`config.mk`:
```
export PLATFORM = asap7
export DESIGN_NAME = bounce_emulator
export DESIGN_NICKNAME = d
export VERILOG_FILES = /design/src/rtl/bounce_pkg.sv /design/src/rtl/lfsr16.sv /design/src/rtl/bounce_emulator.sv
export SDC_FILE = /design/constraint.sdc
export NUM_CORES = 1
export LEC_CHECK = 0
export BUFFER_PORTS_ARGS = -buffer_cell BUFx2_ASAP7_75t_R
export CAP_MARGIN = 20
export CORE_MARGIN = 1
export CORE_UTILIZATION = 40
export CORNER = TC
export DETAILED_ROUTE_END_ITERATION = 8
export GPL_TIMING_DRIVEN = 1
export HOLD_SLACK_MARGIN = 6.0
export PLACE_DENSITY = 0.61
export SLEW_MARGIN = 10
export SYNTH_ARGS = -nofsm -noshare
export SYNTH_HDL_FRONTEND = slang
export SYNTH_HIERARCHICAL = 1
export SYNTH_MINIMUM_KEEP_SIZE = 0
export SYNTH_SLANG_ARGS = --single-unit
```
`constraint.sdc`:
```
# times in ps, capacitances in fF
create_clock -name clk -period 370 [get_ports clk]
set_clock_uncertainty 20 [all_clocks]
set_input_delay 37 -clock clk [delete_from_list [all_inputs] [get_ports clk]]
set_output_delay 37 -clock clk [all_outputs]
set_load 0.5 [all_outputs]
```
`src/rtl/bounce_pkg.sv`:
```
// Shared types and constants for the switch-bounce emulator.
package bounce_pkg;

    // Burst sequencer states: ON/OFF alternate during a burst, SETTLE holds the target level.
    typedef enum logic [1:0] {
        IDLE,
        ON,
        OFF,
        SETTLE
    } state_e;

    // Fibonacci taps for x^16 + x^14 + x^13 + x^11 + 1 on a left-shifting register.
    localparam logic [15:0] LFSR_TAPS    = 16'hB400;
    localparam logic [15:0] DEFAULT_SEED = 16'hACE1;

    // Bits needed to hold the longest segment, MIN_HOLD + 2**HOLD_W - 1.
    function automatic int hold_cnt_w(input int min_hold, input int hold_w);
        return $clog2(min_hold + (1 << hold_w));
    endfunction

endpackage

```
`src/rtl/lfsr16.sv`:
```
// Free-running 16-bit Fibonacci LFSR; an all-zero seed is replaced by the default seed.
module lfsr16
    import bounce_pkg::*;
#(
    parameter logic [15:0] SEED = DEFAULT_SEED
) (
    input  logic        clk,
    input  logic        rst_n,
    output logic [15:0] lfsr_o
);

    // The all-zero state is a lock-up state, so it can never be used as a start point.
    localparam logic [15:0] INIT = (SEED == 16'h0000) ? DEFAULT_SEED : SEED;

    logic [15:0] lfsr_q;
    logic [15:0] lfsr_d;

    // Shift left, feeding back the XOR of the tapped bits.
    always_comb begin
        lfsr_d = {lfsr_q[14:0], ^(lfsr_q & LFSR_TAPS)};
    end

    // State register; shifts every cycle and never halts.
    // NOTE: clocked state uses non-blocking (<=) so every register samples pre-edge values.
    always_ff @(posedge clk or negedge rst_n) begin
        if (!rst_n) begin
            lfsr_q <= INIT;
        end else begin
            lfsr_q <= lfsr_d;
        end
    end

    assign lfsr_o = lfsr_q;

endmodule

```
`src/rtl/bounce_emulator.sv`:
```
// Turns a clean button level into a bouncing one: each level change becomes a burst of
// 1..2**PAIR_W glitch pairs with pseudo-random segment widths, then a settle period.
module bounce_emulator
    import bounce_pkg::*;
#(
    parameter int          PAIR_W     = 2,
    parameter int          HOLD_W     = 3,
    parameter int          MIN_HOLD   = 2,
    parameter int          SETTLE_CYC = 16,
    parameter logic [15:0] SEED       = DEFAULT_SEED
) (
    input  logic              clk,
    input  logic              rst_n,
    input  logic              clean,
    input  logic              enable,
    output logic              noisy,
    output logic              busy,
    output logic              settled,
    output logic [PAIR_W:0]   glitches
);

    localparam int HCW = hold_cnt_w(MIN_HOLD, HOLD_W);
    localparam int SCW = $clog2(SETTLE_CYC + 1);
    localparam int GW  = PAIR_W + 1;

    logic [15:0] lfsr;

    lfsr16 #(.SEED(SEED)) u_lfsr (
        .clk    (clk),
        .rst_n  (rst_n),
        .lfsr_o (lfsr)
    );

    // Only a few LFSR bits drive timing; the rest are deliberately ignored.
    logic unused_lfsr;
    assign unused_lfsr = ^lfsr;

    // Counters hold "cycles remaining minus one", so a segment of h cycles loads h-1.
    logic [HCW-1:0] hold_load;
    logic [GW-1:0]  pairs_load;
    assign hold_load  = HCW'(MIN_HOLD - 1) + HCW'(lfsr[HOLD_W-1:0]);
    assign pairs_load = GW'(lfsr[8 +: PAIR_W]) + GW'(1);

    state_e         state_q, state_d;
    logic           noisy_q, noisy_d;
    logic           stable_q, stable_d;     // also the burst target while busy
    logic [GW-1:0]  pairs_q, pairs_d;
    logic [GW-1:0]  glitches_q, glitches_d;
    logic [HCW-1:0] hold_q, hold_d;
    logic [SCW-1:0] settle_q, settle_d;
    logic           busy_q, busy_d;
    logic           settled_q, settled_d;

    // Next-state logic: bypass when disabled, otherwise run the burst sequence.
    // NOTE: every signal gets a default first so no path leaves it unassigned (no latches).
    always_comb begin
        state_d    = state_q;
        noisy_d    = noisy_q;
        stable_d   = stable_q;
        pairs_d    = pairs_q;
        glitches_d = glitches_q;
        hold_d     = hold_q;
        settle_d   = settle_q;

        if (!enable) begin
            state_d  = IDLE;
            noisy_d  = clean;
            stable_d = clean;
        end else begin
            unique case (state_q)
                IDLE: begin
                    if (clean != stable_q) begin
                        stable_d   = clean;
                        pairs_d    = pairs_load;
                        glitches_d = pairs_load;
                        hold_d     = hold_load;
                        noisy_d    = clean;
                        state_d    = ON;
                    end
                end
                ON: begin
                    if (hold_q != '0) begin
                        hold_d = hold_q - HCW'(1);
                    end else if (pairs_q == '0) begin
                        settle_d = SCW'(SETTLE_CYC - 1);
                        state_d  = SETTLE;
                    end else begin
                        noisy_d = ~stable_q;
                        hold_d  = hold_load;
                        state_d = OFF;
                    end
                end
                OFF: begin
                    if (hold_q != '0) begin
                        hold_d = hold_q - HCW'(1);
                    end else begin
                        pairs_d = pairs_q - GW'(1);
                        noisy_d = stable_q;
                        hold_d  = hold_load;
                        state_d = ON;
                    end
                end
                SETTLE: begin
                    if (settle_q != '0) begin
                        settle_d = settle_q - SCW'(1);
                    end else begin
                        state_d = IDLE;
                    end
                end
                default: state_d = IDLE;
            endcase
        end

        // Flags are registered from the next state so outputs never see inputs combinationally.
        busy_d    = (state_d != IDLE);
        settled_d = (state_d == SETTLE) && (settle_d == '0);
    end

    // State and output registers.
    always_ff @(posedge clk or negedge rst_n) begin
        if (!rst_n) begin
            state_q    <= IDLE;
            noisy_q    <= 1'b0;
            stable_q   <= 1'b0;
            pairs_q    <= '0;
            glitches_q <= '0;
            hold_q     <= '0;
            settle_q   <= '0;
            busy_q     <= 1'b0;
            settled_q  <= 1'b0;
        end else begin
            state_q    <= state_d;
            noisy_q    <= noisy_d;
            stable_q   <= stable_d;
            pairs_q    <= pairs_d;
            glitches_q <= glitches_d;
            hold_q     <= hold_d;
            settle_q   <= settle_d;
            busy_q     <= busy_d;
            settled_q  <= settled_d;
        end
    end

    assign noisy    = noisy_q;
    assign busy     = busy_q;
    assign settled  = settled_q;
    assign glitches = glitches_q;

endmodule

```
==> reports/metrics.json, run 1 <==
{
  "run_status": "finished clean",
  "final.fill_count": 337,
  "cts_buffers": 5,
  "cts.hold.buffers_added": 5,
  "timing.critical_path.arrival_ps": 345,
  "fmax_ghz": 3.03,
  "critical_path.startpoint_type": "flip-flop",
  "power.share.clock": 0.145,
  "worstHoldPathType": "in -> reg",
  "cts_post_setup_buffers_inserted": 0,
  "floorplan.die_area_um2": 108,
  "global_route.overflow_total": 0,
  "multi_input_area_um2": 11.6,
  "io-pin-count": 10,
  "grt_pass1_wl_um": 733,
  "antenna_left": 0,
  "via_per_inst": 5.93,
  "critical_path.endpoint_type": "flip-flop",
  "worst_ir_drop_vdd_mv": 3.15,
  "fin_crit_sh": 0.891,
  "detailed_place_hpwl_um": 303,
  "first_global_vias": 1629,
  "power.static_leakage_nw": 19.6,
  "globalRouteTotalUtil": 0.0513,
  "min_clock_period_post_route_ps": 330,
  "row_count": 30,
  "yosysWarnings": 33,
  "effective_utilization_at_floorplan": 0.416,
  "switching_power_uw": 180,
  "stdcell_area_um2": 32.3,
  "rsz_0062_raised_after_global_routing": "no",
  "post_cts_resize_count": 0,
  "worst_skew_pair.late_latency_ps": 55,
  "port-buffer-count": 9,
  "fin_nets": 243,
  "drt-pass1-iter-count": 4,
  "tightest_slew_ps": 150,
  "post-layout-total-power_uw": 420,
  "setup_slack_on_the_worst_flop_to_flop_path_ps": 40,
  "seqPwrFrac": 0.359,
  "routed-via-count": 1779,
  "switching_share": 0.429,
  "crit_path_max_fanout": 8,
  "die_h_um": 10.4,
  "pwr-share-comb": 0.496,
  "insertedDiodeCount": 0,
  "finalHoldViolations": 0,
  "internal_power_consumption_uw": 240,
  "timing.hold.ws_ps": 14.9,
  "worst_r2r_path_depth": 5,
  "drc_errors": 0,
  "timing.final.max_slew_violations": 0,
  "cts_num_sinks": 37,
  "drt_first_iter_violations": 55,
  "die_w_um": 10.4,
  "synth_cells": 192,
  "cts_tree": "done",
  "cts-root-buf": "BUFx2",
  "final_util": 0.477,
  "cts_max_level": 2,
  "timing.setup.critical_path_class": "reg -> reg",
  "worstHoldPathCells": 5,
  "area_delta_synth_final_pct": 14.6,
  "cts.reportedPaths.clkPinSlew_ps": 40,
  "timing.max_cap.violations": 0,
  "cts_max_path_buffers": 2,
  "maxSlewHeadroom": 0.532,
  "maximum_number_of_pins_on_one_net_before_global_route_repair": 32,
  "syn-mean-instance-area_um2": 0.147,
  "placement.cell_area_um2": 31.3,
  "route.final.wire_length_um": 420,
  "synth.cell_area_um2": 28.2,
  "setup-tns-final_ps": 0,
  "drive_gt1_frac": 0.229,
  "power_density_nw_per_um2": 13000,
  "gpl.final_weighted_congestion": 0.583,
  "cp_data_required_time_ps": 385,
  "report.final.setup_viol": 0,
  "sequential_cell_area_um2": 14.0,
  "floorplan.core_area_um2": 67.8,
  "route.detailed.wl_per_inst_um": 1.40
}
## routing by layer
layer / wire length [um] / GRT usage / vias to the layer above
M7: 0 / 0 / -
M1: - / - / 675
M2: 166 / 0.118 / 1001
M5: 8 / 0.0154 / 0
M3: 213 / 0.0997 / 93
M4: 31 / 0.0185 / 10
M6: 0 / 0 / 0
## layout make-up
cell class / instances / share of cell area
well taps: 60 / 0.0542
inverters: 33 / 0.0451
repair buffers: 17 / 0.0397
tie cells: 37 / 0.0501
clock inverters: 2 / 0.00542
flip-flops and latches: 37 / 0.434
multi-input cells: 108 / 0.358
clock buffers: 6 / 0.0135
## critical path, stage by stage, from the launching register on
cell and delay (ps):
DFFASRHQNx1 77, AND4x1 65, OR2x2 32, AND4x2 38, AND5x1 42, AND4x2 35
## registers in the layout (all words and copies together) (netlist names)
signal,cells
u_lfsr/lfsr_o,16
noisy,1
pairs_q,3
settle_q,5
busy,1
glitches,3
hold_q,4
stable_q,1
state_q,2
settled,1
## cell usage in the layout, fill, tap and decap left out, types with 2 or more instances in the layout
master / instances
AND2x2: 5
AND3x1: 5
AND4x1: 5
AND4x2: 2
AND5x1: 3
AO21x1: 13
AO32x1: 4
AOI21x1: 4
BUFx2: 20
BUFx3: 3
DFFASRHQNx1: 37
INVx1: 32
NAND2x1: 19
NAND3x1: 2
NOR2x1: 5
OA211x2: 4
OA21x2: 6
OAI21x1: 8
OR2x2: 3
OR2x4: 2
OR3x1: 3
OR4x1: 2
TIEHIx1: 37
XNOR2x1: 2
XNOR2x2: 6
## path summary, 6_finish.rpt
path,start,end
max,hold_q[2],settled
min,clean,stable_q
max reg2reg,hold_q[2],settled
min reg2reg,u_lfsr/lfsr_o[6],u_lfsr/lfsr_o[7]
max in group asynchronous,rst_n,u_lfsr/lfsr_o[1]
min in group asynchronous,rst_n,hold_q[3]
## power by group through the flow
stage / registers [mW] / clock network, mW / logic, mW
2_1_floorplan: 0.147 / 0 / 0.196
3_3_place_gp: 0.154 / 0 / 0.206
3_5_place_dp: 0.154 / 0 / 0.206
4_1_cts: 0.151 / 0.0628 / 0.208
5_1_grt: 0.153 / 0.0659 / 0.219
6_report: 0.151 / 0.0608 / 0.209
## stage by stage
| stage | instances | setup slack, ps |
|---|---|---|
| floorplan | 227 | 65.4 |
| global placement | 287 | 51.3 |
| detailed placement | 287 | 49.5 |
| CTS | 300 | 40.7 |
| global route | 300 | 32.6 |
| finish | 300 | 40.2 |
(Power assumes the default switching activity.)
==> inputs of run 2 (changes only) <==
Settings changed: ABC_AREA from default to 1.
==> reports/metrics.json, run 2 <==
{
  "critical_path.startpoint_type": {"value": "flip-flop", "change": "unchanged"},
  "fin_cells": {"value": 338, "change": "was 300"},
  "fin_crit_sh": {"value": 0.881, "change": "was 0.891"},
  "pwr-share-comb": {"value": 0.530, "change": "was 0.496"},
  "timing.critical_path.arrival": {"value": 345, "unit": "ps", "change": "about the same"},
  "worstHoldPathCells": {"value": 4, "change": "was 5"},
  "critical_path.endpoint_type": {"value": "flip-flop", "change": "unchanged"},
  "timing.critical_path.from": {"value": "state_q[0]", "change": "was hold_q[2]"},
  "cts_max_level": {"value": 2, "change": "unchanged"},
  "worstHoldPathType": {"value": "in -> reg", "change": "unchanged"},
  "drt_first_iter_violations": {"value": 30, "change": "was 55"},
  "area_delta_synth_final": {"value": 13.9, "unit": "%", "change": "was 14.6%"},
  "effective_utilization_at_floorplan": {"value": 0.410, "change": "was 0.416"},
  "globalRouteTotalUtil": {"value": 0.0531, "change": "was 0.0513"},
  "die_h": {"value": 10.8, "unit": "um", "change": "was 10.4 um"},
  "io-pin-count": {"value": 10, "change": "unchanged"},
  "detailed_place_hpwl": {"value": 342, "unit": "um", "change": "was 303 um"},
  "cts_num_sinks": {"value": 37, "change": "unchanged"},
  "drc_errors": {"value": 0, "change": "unchanged"},
  "power.share.clock": {"value": 0.142, "change": "was 0.145"},
  "grt_pass1_wl": {"value": 766, "unit": "um", "change": "was 733 um"},
  "cts-root-buf": {"value": "BUFx2", "change": "unchanged"},
  "synth_cells": {"value": 223, "change": "was 192"},
  "switching_share": {"value": 0.491, "change": "was 0.429"},
  "timing.final.max_slew_violations": {"value": 0, "change": "unchanged"},
  "floorplan.core_area": {"value": 75.1, "unit": "um^2", "change": "was 67.8 um^2"},
  "min_clock_period_post_route": {"value": 326, "unit": "ps", "change": "was 330 ps"},
  "maxSlewHeadroom": {"value": 0.490, "change": "was 0.532"},
  "cts_buffers": {"value": 5, "change": "unchanged"},
  "placed_cells_incl_taps": {"value": 324, "change": "was 287"},
  "timing.setup.critical_path_class": {"value": "reg -> reg", "change": "unchanged"},
  "worst_skew_pair.late_latency": {"value": 55, "unit": "ps", "change": "about the same"},
  "antenna_left": {"value": 0, "change": "unchanged"},
  "power.static_leakage": {"value": 21.9, "unit": "nW", "change": "was 19.6 nW"},
  "rr_startpoint": {"value": "state_q[0]", "change": "was hold_q[2]"},
  "run_status": {"value": "finished clean", "change": "unchanged"},
  "power_density": {"value": 12400, "unit": "nW/um^2", "change": "was 13000 nW/um^2"},
  "post_cts_resize_count": {"value": 0, "change": "unchanged"},
  "setup-tns-final": {"value": 0, "unit": "ps", "change": "unchanged"},
  "maximum_number_of_pins_on_one_net_before_global_route_repair": {"value": 34, "change": "was 32"},
  "cts_post_setup_buffers_inserted": {"value": 0, "change": "unchanged"},
  "hold_endpoint": {"value": "settle_q[0]", "change": "was stable_q"},
  "insertedDiodeCount": {"value": 0, "change": "unchanged"},
  "timing.max_cap.violations": {"value": 0, "change": "unchanged"},
  "drt-pass1-iter-count": {"value": 4, "change": "unchanged"},
  "first_global_vias": {"value": 1680, "change": "was 1629"},
  "gpl.final_weighted_congestion": {"value": 0.543, "change": "was 0.583"},
  "final_util": {"value": 0.467, "change": "was 0.477"},
  "via_per_inst": {"value": 5.38, "change": "was 5.93"},
  "route.final.wire_length": {"value": 451, "unit": "um", "change": "was 420 um"},
  "cts_tree": {"value": "done", "change": "unchanged"},
  "routed-via-count": {"value": 1817, "change": "was 1779"},
  "timing.rr.end": {"value": "hold_q[1]", "change": "was settled"},
  "syn-mean-instance-area": {"value": 0.138, "unit": "um^2", "change": "was 0.147 um^2"},
  "setup_slack_on_the_worst_flop_to_flop_path": {"value": 44, "unit": "ps", "change": "was 40 ps"},
  "synth.cell_area": {"value": 30.8, "unit": "um^2", "change": "was 28.2 um^2"},
  "cts.hold.buffers_added": {"value": 6, "change": "was 5"},
  "cp_data_required_time": {"value": 390, "unit": "ps", "change": "was 385 ps"},
  "cts.reportedPaths.clkPinSlew": {"value": 39, "unit": "ps", "change": "was 40 ps"},
  "layout.cells.most_common": "INVx1",
  "seqPwrFrac": {"value": 0.328, "change": "was 0.359"},
  "global_route.overflow_total": {"value": 0, "change": "unchanged"},
  "tightest_slew": {"value": 163, "unit": "ps", "change": "was 150 ps"},
  "route.detailed.wl_per_inst": {"value": 1.33, "unit": "um", "change": "was 1.40 um"},
  "crit_path_max_fanout": {"value": 8, "change": "unchanged"},
  "report.final.setup_viol": {"value": 0, "change": "unchanged"},
  "fin_nets": {"value": 277, "change": "was 243"},
  "worst_hold_startpoint": {"value": "enable", "change": "was clean"},
  "internal_power_consumption": {"value": 222, "unit": "uW", "change": "was 240 uW"},
  "yosysWarnings": {"value": 33, "change": "unchanged"},
  "worst_ir_drop_vdd": {"value": 3.17, "unit": "mV", "change": "was 3.15 mV"},
  "port-buffer-count": {"value": 9, "change": "unchanged"},
  "finalHoldViolations": {"value": 0, "change": "unchanged"},
  "floorplan.die_area": {"value": 116, "unit": "um^2", "change": "was 108 um^2"},
  "drive_gt1_frac": {"value": 0.226, "change": "was 0.229"},
  "stdcell_area": {"value": 35.1, "unit": "um^2", "change": "was 32.3 um^2"},
  "largest_register_ffs": {"value": 16, "change": "unchanged"},
  "die_w": {"value": 10.8, "unit": "um", "change": "was 10.4 um"},
  "switching_power": {"value": 214, "unit": "uW", "change": "was 180 uW"},
  "cts_max_path_buffers": {"value": 2, "change": "unchanged"},
  "timing.hold.ws": {"value": 11.5, "unit": "ps", "change": "was 14.9 ps"},
  "rsz_0062_raised_after_global_routing": {"value": "no", "change": "unchanged"},
  "placement.cell_area": {"value": 34.0, "unit": "um^2", "change": "was 31.3 um^2"},
  "mostFrequentLayoutCells": {"value": "47 x INVx1, 37 x DFFASRHQNx1, 37 x TIEHIx1, 23 x NOR2x1, 20 x BUFx2", "change": "was 37 x DFFASRHQNx1, 37 x TIEHIx1, 32 x INVx1, 20 x BUFx2, 19 x NAND2x1"},
  "fmax": {"value": 3.07, "unit": "GHz", "change": "was 3.03 GHz"},
  "row_count": {"value": 32, "change": "was 30"},
  "worst_r2r_path_depth": {"value": 6, "change": "was 5"}
}
[run 2: cell count changes in the layout (fill, tap and decap cells not counted), sizes merged, moves of 4 or more]
cell	before	now
NOR2	5	28
XNOR2	8	1
AOI21	4	12
OR2	5	1
AND4	7	0
INV	35	53
OA211	4	0
OAI21	8	13
AO32	4	0
AO21	13	17
XOR2	2	7
[run 2: worst max path at each step]
stage                     end  slack (ps)
CTS                     noisy          43
global route            noisy          32
finish              hold_q[1]          44
global placement        noisy          49
detailed placement      noisy          51
floorplan           hold_q[0]          80
[run 2: cell type report]
type / instances / area, um^2
fillers: 411 / 40.0
inverters: 50 / 2.27
well taps: 64 / 1.87
flip-flops and latches: 37 / 14.0
multi-input cells: 125 / 13.4
clock buffers: 5 / 0.365
tie cells: 37 / 1.62
repair buffers: 17 / 1.27
clock inverters: 3 / 0.262
[run 2: per-layer routing]
metal / up-vias / part of all wire / GRT usage / wire (um)
M7: - / 0 / 0 / 0
M6: 0 / 0 / 0 / 0
M5: 0 / 0.020 / 0.0160 / 9
M4: 9 / 0.038 / 0.0158 / 17
M3: 42 / 0.51 / 0.108 / 228
M2: 1030 / 0.43 / 0.119 / 196
M1: 736 / - / - / -
[run 2: power groups by stage]
stage	clock network (mW)	registers [mW]	logic [mW]
floorplan	0	0.138	0.222
global placement	0	0.146	0.232
detailed placement	0	0.146	0.231
CTS	0.0641	0.143	0.233
global route	0.0673	0.145	0.245
finish	0.0620	0.143	0.231
[run 2: per-stage QoR]
stage	setup WS [ps]	power [mW]
2_1_floorplan	79.7	0.359
3_3_place_gp	49.1	0.378
3_5_place_dp	51.3	0.378
4_1_cts	43.0	0.440
5_1_grt	31.6	0.457
6_report	44.2	0.436
[run 2: critical path, cell delays in order (launching register included)]
cell and delay [ps]:
DFFASRHQNx1 100, NOR2x2 39, INVx1 35, NOR2x1 19, OR3x1 56, NOR2x1 19, AO21x2 19
==> inputs of run 3 (changes only) <==
Settings changed: BUFFER_PORTS_ARGS -buffer_cell BUFx2_ASAP7_75t_R to default, DONT_BUFFER_PORTS from default to 1, PLACE_DENSITY 0.61 to 0.6, REMOVE_ABC_BUFFERS from default to 1.
==> reports/metrics.json, run 3 (synthesis gave the netlist of run 2 again) <==
{
  "run_status": {"value": "finished clean", "change": "unchanged"},
  "setup-tns-final": {"value": 0, "unit": "ps", "change": "unchanged"},
  "maximum_number_of_pins_on_one_net_before_global_route_repair": {"value": 38, "change": "was 34"},
  "fin_nets": {"value": 271, "change": "was 277"},
  "cp_data_required_time": {"value": 388, "unit": "ps", "change": "was 390 ps"},
  "timing.critical_path.arrival": {"value": 348, "unit": "ps", "change": "was 345 ps"},
  "timing.max_cap.violations": {"value": 0, "change": "unchanged"},
  "switching_share": {"value": 0.486, "change": "was 0.491"},
  "grt_pass1_wl": {"value": 773, "unit": "um", "change": "was 766 um"},
  "worst_r2r_path_depth": {"value": 8, "change": "was 6"},
  "pwr-share-comb": {"value": 0.530, "change": "about the same"},
  "detailed_place_hpwl": {"value": 349, "unit": "um", "change": "was 342 um"},
  "placement.cell_area": {"value": 33.4, "unit": "um^2", "change": "was 34.0 um^2"},
  "timing.setup.critical_path_class": {"value": "reg -> reg", "change": "unchanged"},
  "min_clock_period_post_route": {"value": 330, "unit": "ps", "change": "was 326 ps"},
  "antenna_left": {"value": 0, "change": "unchanged"},
  "power.share.clock": {"value": 0.139, "change": "was 0.142"},
  "effective_utilization_at_floorplan": {"value": 0.410, "change": "unchanged"},
  "rr_startpoint": {"value": "state_q[0]", "change": "unchanged"},
  "setup_slack_on_the_worst_flop_to_flop_path": {"value": 40, "unit": "ps", "change": "was 44 ps"},
  "first_global_vias": {"value": 1738, "change": "was 1680"},
  "critical_path.startpoint_type": {"value": "flip-flop", "change": "unchanged"},
  "timing.rr.end": {"value": "noisy", "change": "was hold_q[1]"},
  "fmax": {"value": 3.03, "unit": "GHz", "change": "was 3.07 GHz"},
  "cts_max_level": {"value": 2, "change": "unchanged"},
  "row_count": {"value": 32, "change": "unchanged"},
  "port-buffer-count": {"value": 0, "change": "was 9"},
  "timing.critical_path.from": {"value": "state_q[0]", "change": "unchanged"},
  "via_per_inst": {"value": 5.44, "change": "was 5.38"},
  "cts_buffers": {"value": 5, "change": "unchanged"},
  "cts.hold.buffers_added": {"value": 8, "change": "was 6"},
  "timing.critical_path.to": {"value": "noisy", "change": "was hold_q[1]"},
  "finalHoldViolations": {"value": 0, "change": "unchanged"},
  "internal_power_consumption": {"value": 225, "unit": "uW", "change": "was 222 uW"},
  "cts_num_sinks": {"value": 37, "change": "unchanged"},
  "stdcell_area": {"value": 34.6, "unit": "um^2", "change": "was 35.1 um^2"},
  "timing.final.max_slew_violations": {"value": 0, "change": "unchanged"},
  "drt-pass1-iter-count": {"value": 2, "change": "was 4"},
  "floorplan.die_area": {"value": 116, "unit": "um^2", "change": "unchanged"},
  "layout.cells.most_common": {"value": "INVx1", "change": "unchanged"},
  "route.final.wire_length": {"value": 454, "unit": "um", "change": "was 451 um"},
  "worst_skew_pair.late_latency": {"value": 55, "unit": "ps", "change": "about the same"},
  "cts_tree": {"value": "done", "change": "unchanged"},
  "report.final.setup_viol": {"value": 0, "change": "unchanged"},
  "global_route.overflow_total": {"value": 0, "change": "unchanged"},
  "die_w": {"value": 10.8, "unit": "um", "change": "unchanged"},
  "routed-via-count": {"value": 1807, "change": "was 1817"},
  "drive_gt1_frac": {"value": 0.209, "change": "was 0.226"},
  "switching_power": {"value": 213, "unit": "uW", "change": "was 214 uW"},
  "cts-root-buf": {"value": "BUFx2", "change": "unchanged"},
  "tightest_slew": {"value": 175, "unit": "ps", "change": "was 163 ps"},
  "final.fill_count": {"value": 392, "change": "was 411"},
  "insertedDiodeCount": {"value": 0, "change": "unchanged"},
  "largest_register_ffs": {"value": 16, "change": "unchanged"},
  "globalRouteTotalUtil": {"value": 0.0532, "change": "was 0.0531"},
  "mostFrequentLayoutCells": {"value": "47 x INVx1, 37 x DFFASRHQNx1, 37 x TIEHIx1, 23 x NOR2x1, 15 x AO21x1", "change": "was 47 x INVx1, 37 x DFFASRHQNx1, 37 x TIEHIx1, 23 x NOR2x1, 20 x BUFx2"},
  "io-pin-count": {"value": 10, "change": "unchanged"},
  "worst_ir_drop_vdd": {"value": 2.97, "unit": "mV", "change": "was 3.17 mV"},
  "seqPwrFrac": {"value": 0.331, "change": "was 0.328"},
  "area_delta_synth_final": {"value": 12.5, "unit": "%", "change": "was 13.9%"},
  "worstHoldPathType": {"value": "in -> async", "change": "was in -> reg"},
  "drt_first_iter_violations": {"value": 89, "change": "was 30"},
  "cts.reportedPaths.clkPinSlew": {"value": 36, "unit": "ps", "change": "was 39 ps"},
  "cts_post_setup_buffers_inserted": {"value": 0, "change": "unchanged"},
  "maxSlewHeadroom": {"value": 0.453, "change": "was 0.490"},
  "gpl.final_weighted_congestion": {"value": 0.544, "change": "was 0.543"},
  "rsz_0062_raised_after_global_routing": {"value": "no", "change": "unchanged"},
  "post_cts_resize_count": {"value": 0, "change": "unchanged"},
  "power_density": {"value": 12600, "unit": "nW/um^2", "change": "was 12400 nW/um^2"},
  "final_util": {"value": 0.461, "change": "was 0.467"},
  "fin_crit_sh": {"value": 0.893, "change": "was 0.881"},
  "die_h": {"value": 10.8, "unit": "um", "change": "unchanged"},
  "critical_path.endpoint_type": {"value": "flip-flop", "change": "unchanged"},
  "post-layout-total-power": {"value": 438, "unit": "uW", "change": "was 436 uW"},
  "floorplan.core_area": {"value": 75.1, "unit": "um^2", "change": "unchanged"},
  "route.detailed.wl_per_inst": {"value": 1.37, "unit": "um", "change": "was 1.33 um"},
  "crit_path_max_fanout": {"value": 8, "change": "unchanged"},
  "cts_max_path_buffers": {"value": 2, "change": "unchanged"},
  "power.static_leakage": {"value": 21.2, "unit": "nW", "change": "was 21.9 nW"},
  "drc_errors": {"value": 0, "change": "unchanged"}
}
## run 3: cell count changes in the layout (fill, tap and decap cells not counted), sizes merged
cell / previous run / this run
BUF: 22 / 17
INV: 53 / 52
## run 3: per-stage QoR
stage               worst slack, ps  hold WS [ps]  instances
detailed placement             44.1         -3.56        316
CTS                            38.7          7.34        332
global placement               47.2         -3.59        316
finish                         39.7          3.81        332
global route                   25.5          8.37        332
floorplan                      51.8         -9.67        249
## run 3: worst max-delay path, cell delays in order, from the launching register on
cell         delay, ps
DFFASRHQNx1        103
INVx2               30
NOR2x2              27
NOR2x1              36
NOR2x1              33
AOI21x1             21
AOI21x1             15
NOR2x1              11
AO21x1              16
## run 3: final cells by class
cell class | count | area, um^2 | share of cell area
Sequential cell | 37 | 14.0 | 0.405
Multi-Input combinational cell | 125 | 13.4 | 0.387
Inverter | 50 | 2.27 | 0.0657
Tap cell | 64 | 1.87 | 0.0539
Tie cell | 37 | 1.62 | 0.0467
Timing Repair Buffer | 11 | 0.846 | 0.0244
Clock buffer | 6 | 0.437 | 0.0126
Clock inverter | 2 | 0.175 | 0.00505
## run 3: per-layer routing
| metal | vias up | part of all wire | global-route usage | wire length, um |
|---|---|---|---|---|
| M7 | - | 0 | 0 | 0 |
| M6 | 0 | 0 | 0 | 0 |
| M5 | 0 | 0.029 | 0.0168 | 13 |
| M4 | 9 | 0.046 | 0.0140 | 21 |
| M3 | 46 | 0.50 | 0.106 | 226 |
| M2 | 1028 | 0.43 | 0.123 | 193 |
| M1 | 724 | - | - | - |
## run 3: worst min path at each step
stage	start	cells past startpoint	endpoint
after floorplan	rst_n	0	u_lfsr/lfsr_o[0]
after global placement	rst_n	0	settle_q[0]
after detailed placement	rst_n	0	settle_q[0]
after CTS	rst_n	2	stable_q
after global routing	clean	3	state_q[0]
final	rst_n	2	stable_q
## run 3: power groups by stage
stage	clock [mW]	combinational (mW)	sequential, mW
global placement	0	0.227	0.148
global route	0.0648	0.246	0.147
detailed placement	0	0.227	0.148
floorplan	0	0.200	0.146
CTS	0.0618	0.234	0.145
finish	0.0608	0.232	0.145
